[src/rtl/uart_hasti_arb.sv]
// Two-master arbiter in front of the UART register port: round-robin or fixed
// priority, with stall hold and a bounded mastlock run.
module uart_hasti_arb #(
  parameter int FIXED_PRIO        = 0,
  parameter int MAX_LOCK          = 8,
  parameter int HASTI_ADDR_WIDTH  = 32,
  parameter int HASTI_BUS_WIDTH   = 32,
  parameter int HASTI_SIZE_WIDTH  = 3,
  parameter int HASTI_BURST_WIDTH = 3,
  parameter int HASTI_PROT_WIDTH  = 4
) (
  input  logic                         i_clk,
  input  logic                         i_resetn,
  input  logic [HASTI_ADDR_WIDTH-1:0]  i_m0_addr,
  input  logic                         i_m0_read,
  input  logic                         i_m0_write,
  input  logic [HASTI_SIZE_WIDTH-1:0]  i_m0_size,
  input  logic [HASTI_BURST_WIDTH-1:0] i_m0_burst,
  input  logic                         i_m0_mastlock,
  input  logic [HASTI_PROT_WIDTH-1:0]  i_m0_prot,
  input  logic [HASTI_BUS_WIDTH-1:0]   i_m0_wdata,
  output logic                         o_m0_ready,
  output logic [HASTI_BUS_WIDTH-1:0]   o_m0_rdata,
  output logic                         o_m0_resp,
  input  logic [HASTI_ADDR_WIDTH-1:0]  i_m1_addr,
  input  logic                         i_m1_read,
  input  logic                         i_m1_write,
  input  logic [HASTI_SIZE_WIDTH-1:0]  i_m1_size,
  input  logic [HASTI_BURST_WIDTH-1:0] i_m1_burst,
  input  logic                         i_m1_mastlock,
  input  logic [HASTI_PROT_WIDTH-1:0]  i_m1_prot,
  input  logic [HASTI_BUS_WIDTH-1:0]   i_m1_wdata,
  output logic                         o_m1_ready,
  output logic [HASTI_BUS_WIDTH-1:0]   o_m1_rdata,
  output logic                         o_m1_resp,
  output logic [HASTI_ADDR_WIDTH-1:0]  o_s_addr,
  output logic                         o_s_read,
  output logic                         o_s_write,
  output logic [HASTI_SIZE_WIDTH-1:0]  o_s_size,
  output logic [HASTI_BURST_WIDTH-1:0] o_s_burst,
  output logic                         o_s_mastlock,
  output logic [HASTI_PROT_WIDTH-1:0]  o_s_prot,
  output logic [HASTI_BUS_WIDTH-1:0]   o_s_wdata,
  input  logic [HASTI_BUS_WIDTH-1:0]   i_s_rdata,
  input  logic                         i_s_ready,
  input  logic                         i_s_resp,
  output logic                         o_gnt,
  output logic                         o_dp_valid,
  output logic                         o_dp_owner
);
  typedef enum logic [1:0] {ST_ARB = 2'd0, ST_HOLD = 2'd1, ST_LOCK = 2'd2} state_t;
  localparam logic [7:0] LOCK_MAX = 8'(MAX_LOCK);

  state_t     r_state;
  logic       r_gnt, r_last, r_force, r_idle, r_dp_valid, r_dp_owner;
  logic [7:0] r_lock_cnt;
  logic       w_req0, w_req1, w_gnt, w_owner_req, w_acc, w_lock;
  logic [7:0] w_cnt_nxt;

  assign w_req0 = i_m0_read | i_m0_write;
  assign w_req1 = i_m1_read | i_m1_write;

  // Only ARB re-arbitrates; HOLD and LOCK keep the registered owner.
  // r_force hands the tie to the other master right after a lock expiry.
  always_comb begin
    w_gnt = r_gnt;
    if (r_state == ST_ARB) begin
      if (w_req0 && w_req1) w_gnt = (FIXED_PRIO != 0 && !r_force) ? 1'b0 : ~r_last;
      else if (w_req0)      w_gnt = 1'b0;
      else if (w_req1)      w_gnt = 1'b1;
    end
  end

  assign w_owner_req = w_gnt ? w_req1 : w_req0;
  assign w_acc       = w_owner_req & i_s_ready;
  assign w_lock      = w_gnt ? i_m1_mastlock : i_m0_mastlock;
  assign w_cnt_nxt   = r_lock_cnt + 8'd1;

  assign o_m0_ready   = ~w_gnt & w_req0 & i_s_ready;
  assign o_m1_ready   =  w_gnt & w_req1 & i_s_ready;
  assign o_s_addr     = w_gnt ? i_m1_addr     : i_m0_addr;
  assign o_s_read     = w_gnt ? i_m1_read     : i_m0_read;
  assign o_s_write    = w_gnt ? i_m1_write    : i_m0_write;
  assign o_s_size     = w_gnt ? i_m1_size     : i_m0_size;
  assign o_s_burst    = w_gnt ? i_m1_burst    : i_m0_burst;
  assign o_s_mastlock = w_gnt ? i_m1_mastlock : i_m0_mastlock;
  assign o_s_prot     = w_gnt ? i_m1_prot     : i_m0_prot;
  assign o_s_wdata    = w_gnt ? i_m1_wdata    : i_m0_wdata;

  assign o_m0_rdata = (r_dp_valid && !r_dp_owner) ? i_s_rdata : '0;
  assign o_m1_rdata = (r_dp_valid &&  r_dp_owner) ? i_s_rdata : '0;
  assign o_m0_resp  = r_dp_valid & ~r_dp_owner & i_s_resp;
  assign o_m1_resp  = r_dp_valid &  r_dp_owner & i_s_resp;
  assign o_gnt      = w_gnt;
  assign o_dp_valid = r_dp_valid;
  assign o_dp_owner = r_dp_owner;

  always_ff @(posedge i_clk) begin
    if (!i_resetn) begin
      r_state    <= ST_ARB;
      r_gnt      <= 1'b0;
      r_last     <= 1'b1;
      r_force    <= 1'b0;
      r_idle     <= 1'b0;
      r_lock_cnt <= 8'd0;
      r_dp_valid <= 1'b0;
      r_dp_owner <= 1'b0;
    end else begin
      r_gnt      <= w_gnt;
      r_dp_valid <= w_acc;
      if (w_acc) begin
        r_last     <= w_gnt;
        r_dp_owner <= w_gnt;
      end
      case (r_state)
        ST_ARB, ST_HOLD: begin
          r_idle <= 1'b0;
          if (w_acc) begin
            r_force <= 1'b0;
            if (w_lock && LOCK_MAX > 8'd1) begin
              r_state    <= ST_LOCK;
              r_lock_cnt <= 8'd1;
            end else begin
              r_state <= ST_ARB;
            end
          end else if (w_owner_req) begin
            r_state <= ST_HOLD;
          end else begin
            r_state <= ST_ARB;
          end
        end
        ST_LOCK: begin
          if (w_acc) begin
            r_idle <= 1'b0;
            if (!w_lock) begin
              r_state    <= ST_ARB;
              r_lock_cnt <= 8'd0;
            end else if (w_cnt_nxt >= LOCK_MAX) begin
              r_state    <= ST_ARB;
              r_lock_cnt <= 8'd0;
              r_force    <= 1'b1;
            end else begin
              r_lock_cnt <= w_cnt_nxt;
            end
          end else if (!w_owner_req) begin
            // Two idle cycles from the lock owner release the lock.
            if (r_idle) begin
              r_state    <= ST_ARB;
              r_lock_cnt <= 8'd0;
              r_idle     <= 1'b0;
            end else begin
              r_idle <= 1'b1;
            end
          end else begin
            r_idle <= 1'b0;
          end
        end
        default: r_state <= ST_ARB;
      endcase
    end
  end
endmodule

[config.mk]
export PLATFORM = asap7
export DESIGN_NAME = uart_hasti_arb
export DESIGN_NICKNAME = d
export VERILOG_FILES = /design/src/rtl/uart_hasti_arb.sv
export SDC_FILE = /design/constraint.sdc
export NUM_CORES = 1
export LEC_CHECK = 0
export ABC_AREA = 1
export BUFFER_PORTS_ARGS = -buffer_cell BUFx3_ASAP7_75t_R
export CORE_UTILIZATION = 34
export CORNER = WC
export DETAILED_ROUTE_END_ITERATION = 12
export GPL_TIMING_DRIVEN = 0
export PLACE_DENSITY = 0.83
export SYNTH_ARGS = -nofsm -noshare
export SYNTH_HDL_FRONTEND = slang
export SYNTH_SLANG_ARGS = --single-unit
export TNS_END_PERCENT = 30
[constraint.sdc]
# times in ps, capacitances in fF
create_clock -name i_clk -period 614 [get_ports i_clk]
set_input_delay 122.8 -clock i_clk [delete_from_list [all_inputs] [get_ports i_clk]]
set_output_delay 122.8 -clock i_clk [all_outputs]
set_load 3 [all_outputs]
==> results of run 1 <==
-- power breakdown --
part	switching [mW]	internal [mW]
logic	0.106	0.103
registers	0.00142	0.0177
clock network	0.00550	0.00620
total	0.112	0.126
-- layout make-up --
| class | instances | share of cell area [%] |
|---|---|---|
| well taps | 70 | 3.14 |
| plain buffers | 37 | 4.15 |
| multi-input cells | 278 | 39.9 |
| clock buffers | 4 | 0.516 |
| flip-flops and latches | 10 | 4.51 |
| inverters | 18 | 1.26 |
| repair buffers | 348 | 46.6 |
-- cells by family after synthesis --
family                 share of synthesized area, %
flip-flops                                     9.00
AND/OR/NAND/NOR                                51.6
XOR/XNOR                                      0.495
AO/OA/AOI/OAI                                  27.8
buffers and inverters                          11.1
-- sequential cells by signal, summed over array words and instances, names as in the netlist --
| name | cells |
|---|---|
| r_last | 1 |
| r_gnt | 1 |
| o_dp_owner | 1 |
| r_state | 2 |
| o_dp_valid | 1 |
| r_lock_cnt | 3 |
| r_idle | 1 |
-- cell usage in the layout, fill, tap and decap left out, drive strengths merged, types with 3 or more instances in the layout --
cell    instances
BUF           389
AND3          146
AO21           79
INV            18
NOR2           13
DFFHQN         10
OAI21           9
NAND3           9
AOI21           8
NAND2           5
AND2            3
-- per-layer routing --
metal / vias up / wire, um
M4: 170 / 334
M5: 0 / 172
M6: 0 / 0
M3: 515 / 693
M7: - / 0
M1: 1937 / -
M2: 2279 / 484
-- worst max-delay path: cells and delay by family, from the launching register on --
kind	cells	cell delay [ps]
AO/OA/AOI/OAI	1	27
flip-flops	1	101
buffers and inverters	2	100
AND/OR/NAND/NOR	4	165
-- synthesized netlist by cell type --
cell	number	area, um^2
NAND3x2	1	0.292
NOR3x1	1	0.160
BUFx2	38	2.77
NAND3x1	8	1.28
OR4x1	1	0.102
NAND2x1	4	0.350
OAI21x1	9	1.05
AOI21x1	8	0.933
INVx3	1	0.0729
AND5x1	1	0.117
NAND2x2	1	0.146
AO21x1	79	6.91
NOR2x1	13	1.14
DFFHQNx1	10	2.92
XNOR2x2	1	0.160
AND3x1	146	12.8
INVx1	17	0.744
OA211x2	1	0.117
OR3x1	1	0.0875
AND2x2	3	0.262
-- repair_timing --
action | in CTS | in global routing
gates cloned | 0 | 0
pin swaps | 1 | 1
endpoints found under the setup margin | 77 | 1
resized for setup | 2 | 0
setup buffers | 5 | 6
-- metrics by stage --
step / TNS (ps) / area (um^2) / hold WS (ps) / power [mW]
6_report: 0 / 65.0 / 93.4 / 0.240
5_1_grt: 0 / 65.0 / 91.9 / 0.249
4_1_cts: 0 / 64.6 / 93.6 / 0.238
3_5_place_dp: -2205 / 63.9 / 116 / 0.225
3_3_place_gp: -1902 / 63.9 / 110 / 0.223
2_1_floorplan: 0 / 32.4 / 107 / 0.142
-- final timing paths --
check | start | slack (ps) | to
worst max-delay path | r_state[0] | 36 | o_s_addr[27]
worst min-delay path | i_resetn | 93 | o_dp_owner
worst max register to register | r_state[0] | 124 | r_lock_cnt[2]
worst min register to register | r_lock_cnt[2] | 114 | r_lock_cnt[2]
==> results.ini, run 1 <==
[synth]
ys.warnings.count=1
syn-num-nets=534
synth_area_per_cell_um2=0.0941
ys_seq_area_share_pct=9.00
synthesis.area_um2=32.4
syn_inst=344
synth_seq_cells=10
synth.distinct_cells=20

[final_layout]
n_fill_cell=558
fin_util_pct=70.8
nNetsFinal=886
final_cells=765
diodes=0
drive_gt1_share_pct=57.4
area_delta_synth_final_pct=101
ff_latch_area_um2=2.93
multi_input_area_um2=25.9

[sta]
max_slew_margin_pct=59.7
period_needed_ps=578
tightestPinTransition_ps=129
fin_ws_ps=36.4
rsz0062_at_grt=no
finClkSkew_ps=4.92
drv_slew=0
layout_worst_path_cycle_share_pct=94.1
max_freq_ghz=1.73
setup_viol_count_final=0
hold_violations=0

[grt]
grt-ovfl-total=0
grtUsagem2_pct=25.3
grt_pass1_wl_um=2480
grt_pass1_vias=4758
grtUsageTotal_pct=14.0
grt_max_degree=19
grtUsagem4_pct=10.6
busiest_layer=M3
use_m3_pct=26.9

[cts]
cts_htree_levels=1
clk_pin_slew_ps=33
clock_latency_ps=60
tritoncts=built
ctsHoldBuffers=0
cts.sinks=10
clock_path_buffers=2
clockRootBuffer=BUFx2
cts_made_buffers=3

[run_status]
status=finished clean

[route]
drc_errors=0
drtPass1Iterations=2
avgRoutedWirePerCell_um=2.20
vias_per_cell=6.41
wl_um=1680
ant_nets=0
route.vias.total=4901
drt_iter0_markers=55

[floorplan]
placementRows=35
core_area_um2=91.9
die_h_um=11.8
start_util_pct=35.3
io_pins=338
die_area_um2=138
fp.dieW_um=11.8

[place]
dp_cells=751
globalplace.congestion=0.603
numPortBuffers=337
hpwlAfterDp_um=1510
pre_cts_ws_ps=-62.8

[worst_hold_path]
hold-path-cell-count=2
hp-class=input port to flip-flop

[setup_path]
crit_path_start_kind=flip-flop
crit_path_end_kind=output pin
slowest_delay_ps=101
arrival_ps=455
ff2ff_path_depth=10
slowest_stage=DFFHQNx1
cpMostUsedCell=NAND2x2
cp_max_fo=16
worst-setup-path-type=flip-flop to output pin
cp_cell_sequence=NAND2x2 > NOR2x1 > NAND2x2 > BUFx2 > AND3x1 > AO21x1 > BUFx3
cp.required_ps=491

[power]
vdd_ir_drop_max_v=0.00122
total_leakage_power_nw=987
power_density_mw_per_mm2=3690

[flow_run]
maxCapViolCount=0

Note: power is estimated with default switching activity, not from simulation.
==> run 2, diff against run 1 <==
--- a/config.mk
+++ b/config.mk
@@ -7,10 +7,12 @@
 export LEC_CHECK = 0
 export ABC_AREA = 1
 export BUFFER_PORTS_ARGS = -buffer_cell BUFx3_ASAP7_75t_R
+export CORE_ASPECT_RATIO = 1.4
 export CORE_UTILIZATION = 34
 export CORNER = WC
 export DETAILED_ROUTE_END_ITERATION = 12
 export GPL_TIMING_DRIVEN = 0
+export HOLD_SLACK_MARGIN = 2.0
 export PLACE_DENSITY = 0.83
 export SYNTH_ARGS = -nofsm -noshare
 export SYNTH_HDL_FRONTEND = slang
==> run 2 against run 1 <==
Compared with the run above: via count shrank 2.2%; setup slack lost 6.5 ps; critical endpoint is now o_s_mastlock; largest power group unchanged; sequential share of layout area hardly changed; register-to-register slack lost 11 ps; core utilization down 0.48 points; power grew 1.7%; final area up 0.65%; sequential power about the same; non-clock buffer count shrank 1; cell count increased by 1.7%.
==> results.ini, run 2 (same netlist as run 1, synthesis figures left out) <==
[setup_path]
slowest_delay_ps=102  ; about the same
r2r_slack_ps=113  ; -11 ps
cp_max_fo=14  ; -2
crit_path_end_kind=output pin
crit_path_start_kind=flip-flop
arrival_ps=461  ; +7 ps
crit_family=buffers and inverters
slowest_stage=DFFHQNx2
path_buf_inv=3  ; +1
cp.required_ps=491  ; about the same
worst-setup-path-type=flip-flop to output pin
cp_cell_sequence=NAND2x2 > NOR2x1 > NAND2x2 > BUFx2 > BUFx2 > NAND3x1 > OAI21x1 > BUFx3

[sta]
max_slew_margin_pct=60.2  ; +0.51 points
finClkSkew_ps=2.04  ; -2.88 ps
layout_worst_path_cycle_share_pct=95.1  ; +1.1 points
drv_slew=0  ; unchanged
setup_viol_count_final=0  ; unchanged
tightestPinTransition_ps=127  ; -1.63 ps
hold_violations=0  ; unchanged
tns_ps=0  ; unchanged
max_freq_ghz=1.71  ; -1.1%
period_needed_ps=584  ; +6.51 ps
rsz0062_at_grt=no

[cts]
cts_htree_levels=1  ; unchanged
clock_path_buffers=2  ; unchanged
clock_latency_ps=68  ; +8 ps
clockRootBuffer=BUFx4
tritoncts=built
clk_pin_slew_ps=24  ; -9 ps
cts_made_buffers=3  ; unchanged
ctsHoldBuffers=0  ; unchanged
cts.sinks=10  ; unchanged

[route]
route.vias.total=4794  ; -2.2%
drc_errors=0  ; unchanged
avgRoutedWirePerCell_um=2.21  ; +0.26%
wl_um=1720  ; +2.0%
vias_per_cell=6.16  ; -3.8%
ant_nets=0  ; unchanged
drtPass1Iterations=4  ; +2
drt_iter0_markers=99  ; +80%

[final_layout]
largest_reg_flops=3  ; unchanged
nNetsFinal=885  ; -0.11%
area_delta_synth_final_pct=102
layout_commonest_cell=BUFx3
drive_gt1_share_pct=57.3  ; -0.061 points
top_register=r_lock_cnt
layout_common_cells=BUFx3, AND3x1, AO21x1, BUFx2, INVx1
diodes=0  ; unchanged
reg_top3=r_lock_cnt x3, r_state x2

[power]
switchingPower_uw=114  ; +1.1%
power_density_mw_per_mm2=3730  ; +1.0%
internal_power_uw=129  ; +2.2%
combPwrFrac_pct=86.1  ; -1.1 points
power_uw=244  ; +1.7%
total_leakage_power_nw=988  ; +0.12%
clockPowerShare_pct=6.1  ; +1.2 points
vdd_ir_drop_max_v=0.00153  ; +25%
p_seq_share_pct=7.8  ; -0.2 points
switching_share_pct=46.6  ; -0.25 points

[place]
numPortBuffers=337  ; unchanged
hpwlAfterDp_um=1550  ; +2.7%
globalplace.congestion=0.606  ; +0.48%

[run_status]
status=finished clean

[grt]
grt_pass1_vias=4871  ; +2.4%
grtUsageTotal_pct=14.3  ; +0.28 points
grt-ovfl-total=0  ; unchanged
grt_max_degree=19  ; unchanged
grt_pass1_wl_um=2480  ; +0.12%

[floorplan]
start_util_pct=34.8  ; -0.46 points
die_area_um2=139  ; +0.40%
fp.dieW_um=10.2  ; -13%
placementRows=42  ; +20%
io_pins=338  ; unchanged
core_area_um2=93.1  ; +1.3%
die_h_um=13.5  ; +15%

[flow_run]
maxCapViolCount=0  ; unchanged

[worst_hold_path]
hp-class=input port to flip-flop

run 2: power by group through the flow:
stage | Sequential, mW | Clock [mW] | Combinational, mW
floorplan | 0.0198 | 0 | 0.122
global placement | 0.0200 | 0 | 0.205
detailed placement | 0.0200 | 0 | 0.206
CTS | 0.0192 | 0.0149 | 0.209
global route | 0.0193 | 0.0154 | 0.218
finish | 0.0192 | 0.0149 | 0.210
run 2: final timing paths:
path	end	cells after the start	from
min	o_dp_owner	2	i_resetn
min reg2reg	r_lock_cnt[2]	3	r_lock_cnt[2]
max	o_s_mastlock	8	r_state[1]
max reg2reg	r_lock_cnt[1]	9	r_state[1]
run 2: metrics by stage:
step                      instance area (um^2)  hold slack, ps  instances  worst slack [ps]  utilization [%]
final                                     65.5            88.7        778              29.9             70.3
after global routing                      65.5            89.2        778              10.4             70.3
after CTS                                 65.1            89.5        773              3.61             69.9
after detailed placement                  64.3             114        765             -69.5             69.1
after global placement                    64.3             110        765             -61.9             69.1
after floorplan                           32.4             107        344              32.6                -
run 2: routing by layer:
layer	vias up	wire, um	GRT usage, %
M7	-	0	0
M6	0	0	0
M5	0	135	5.40
M4	155	385	13.1
M3	465	754	29.0
M2	2240	440	22.5
M1	1934	-	-
run 2: final cells by class:
| class | count | area, um^2 |
|---|---|---|
| repair buffers | 347 | 30.2 |
| fillers | 589 | 27.6 |
| multi-input cells | 278 | 25.9 |
| flip-flops and latches | 10 | 2.93 |
| plain buffers | 37 | 2.70 |
| well taps | 84 | 2.45 |
| inverters | 18 | 0.816 |
| clock buffers | 4 | 0.423 |
run 2: timing repair:
action,4_1_cts,5_1_grt
setup buffers,5,5
gates resized for setup,2,0
endpoints found under the setup margin,77,70
pin swaps,1,1
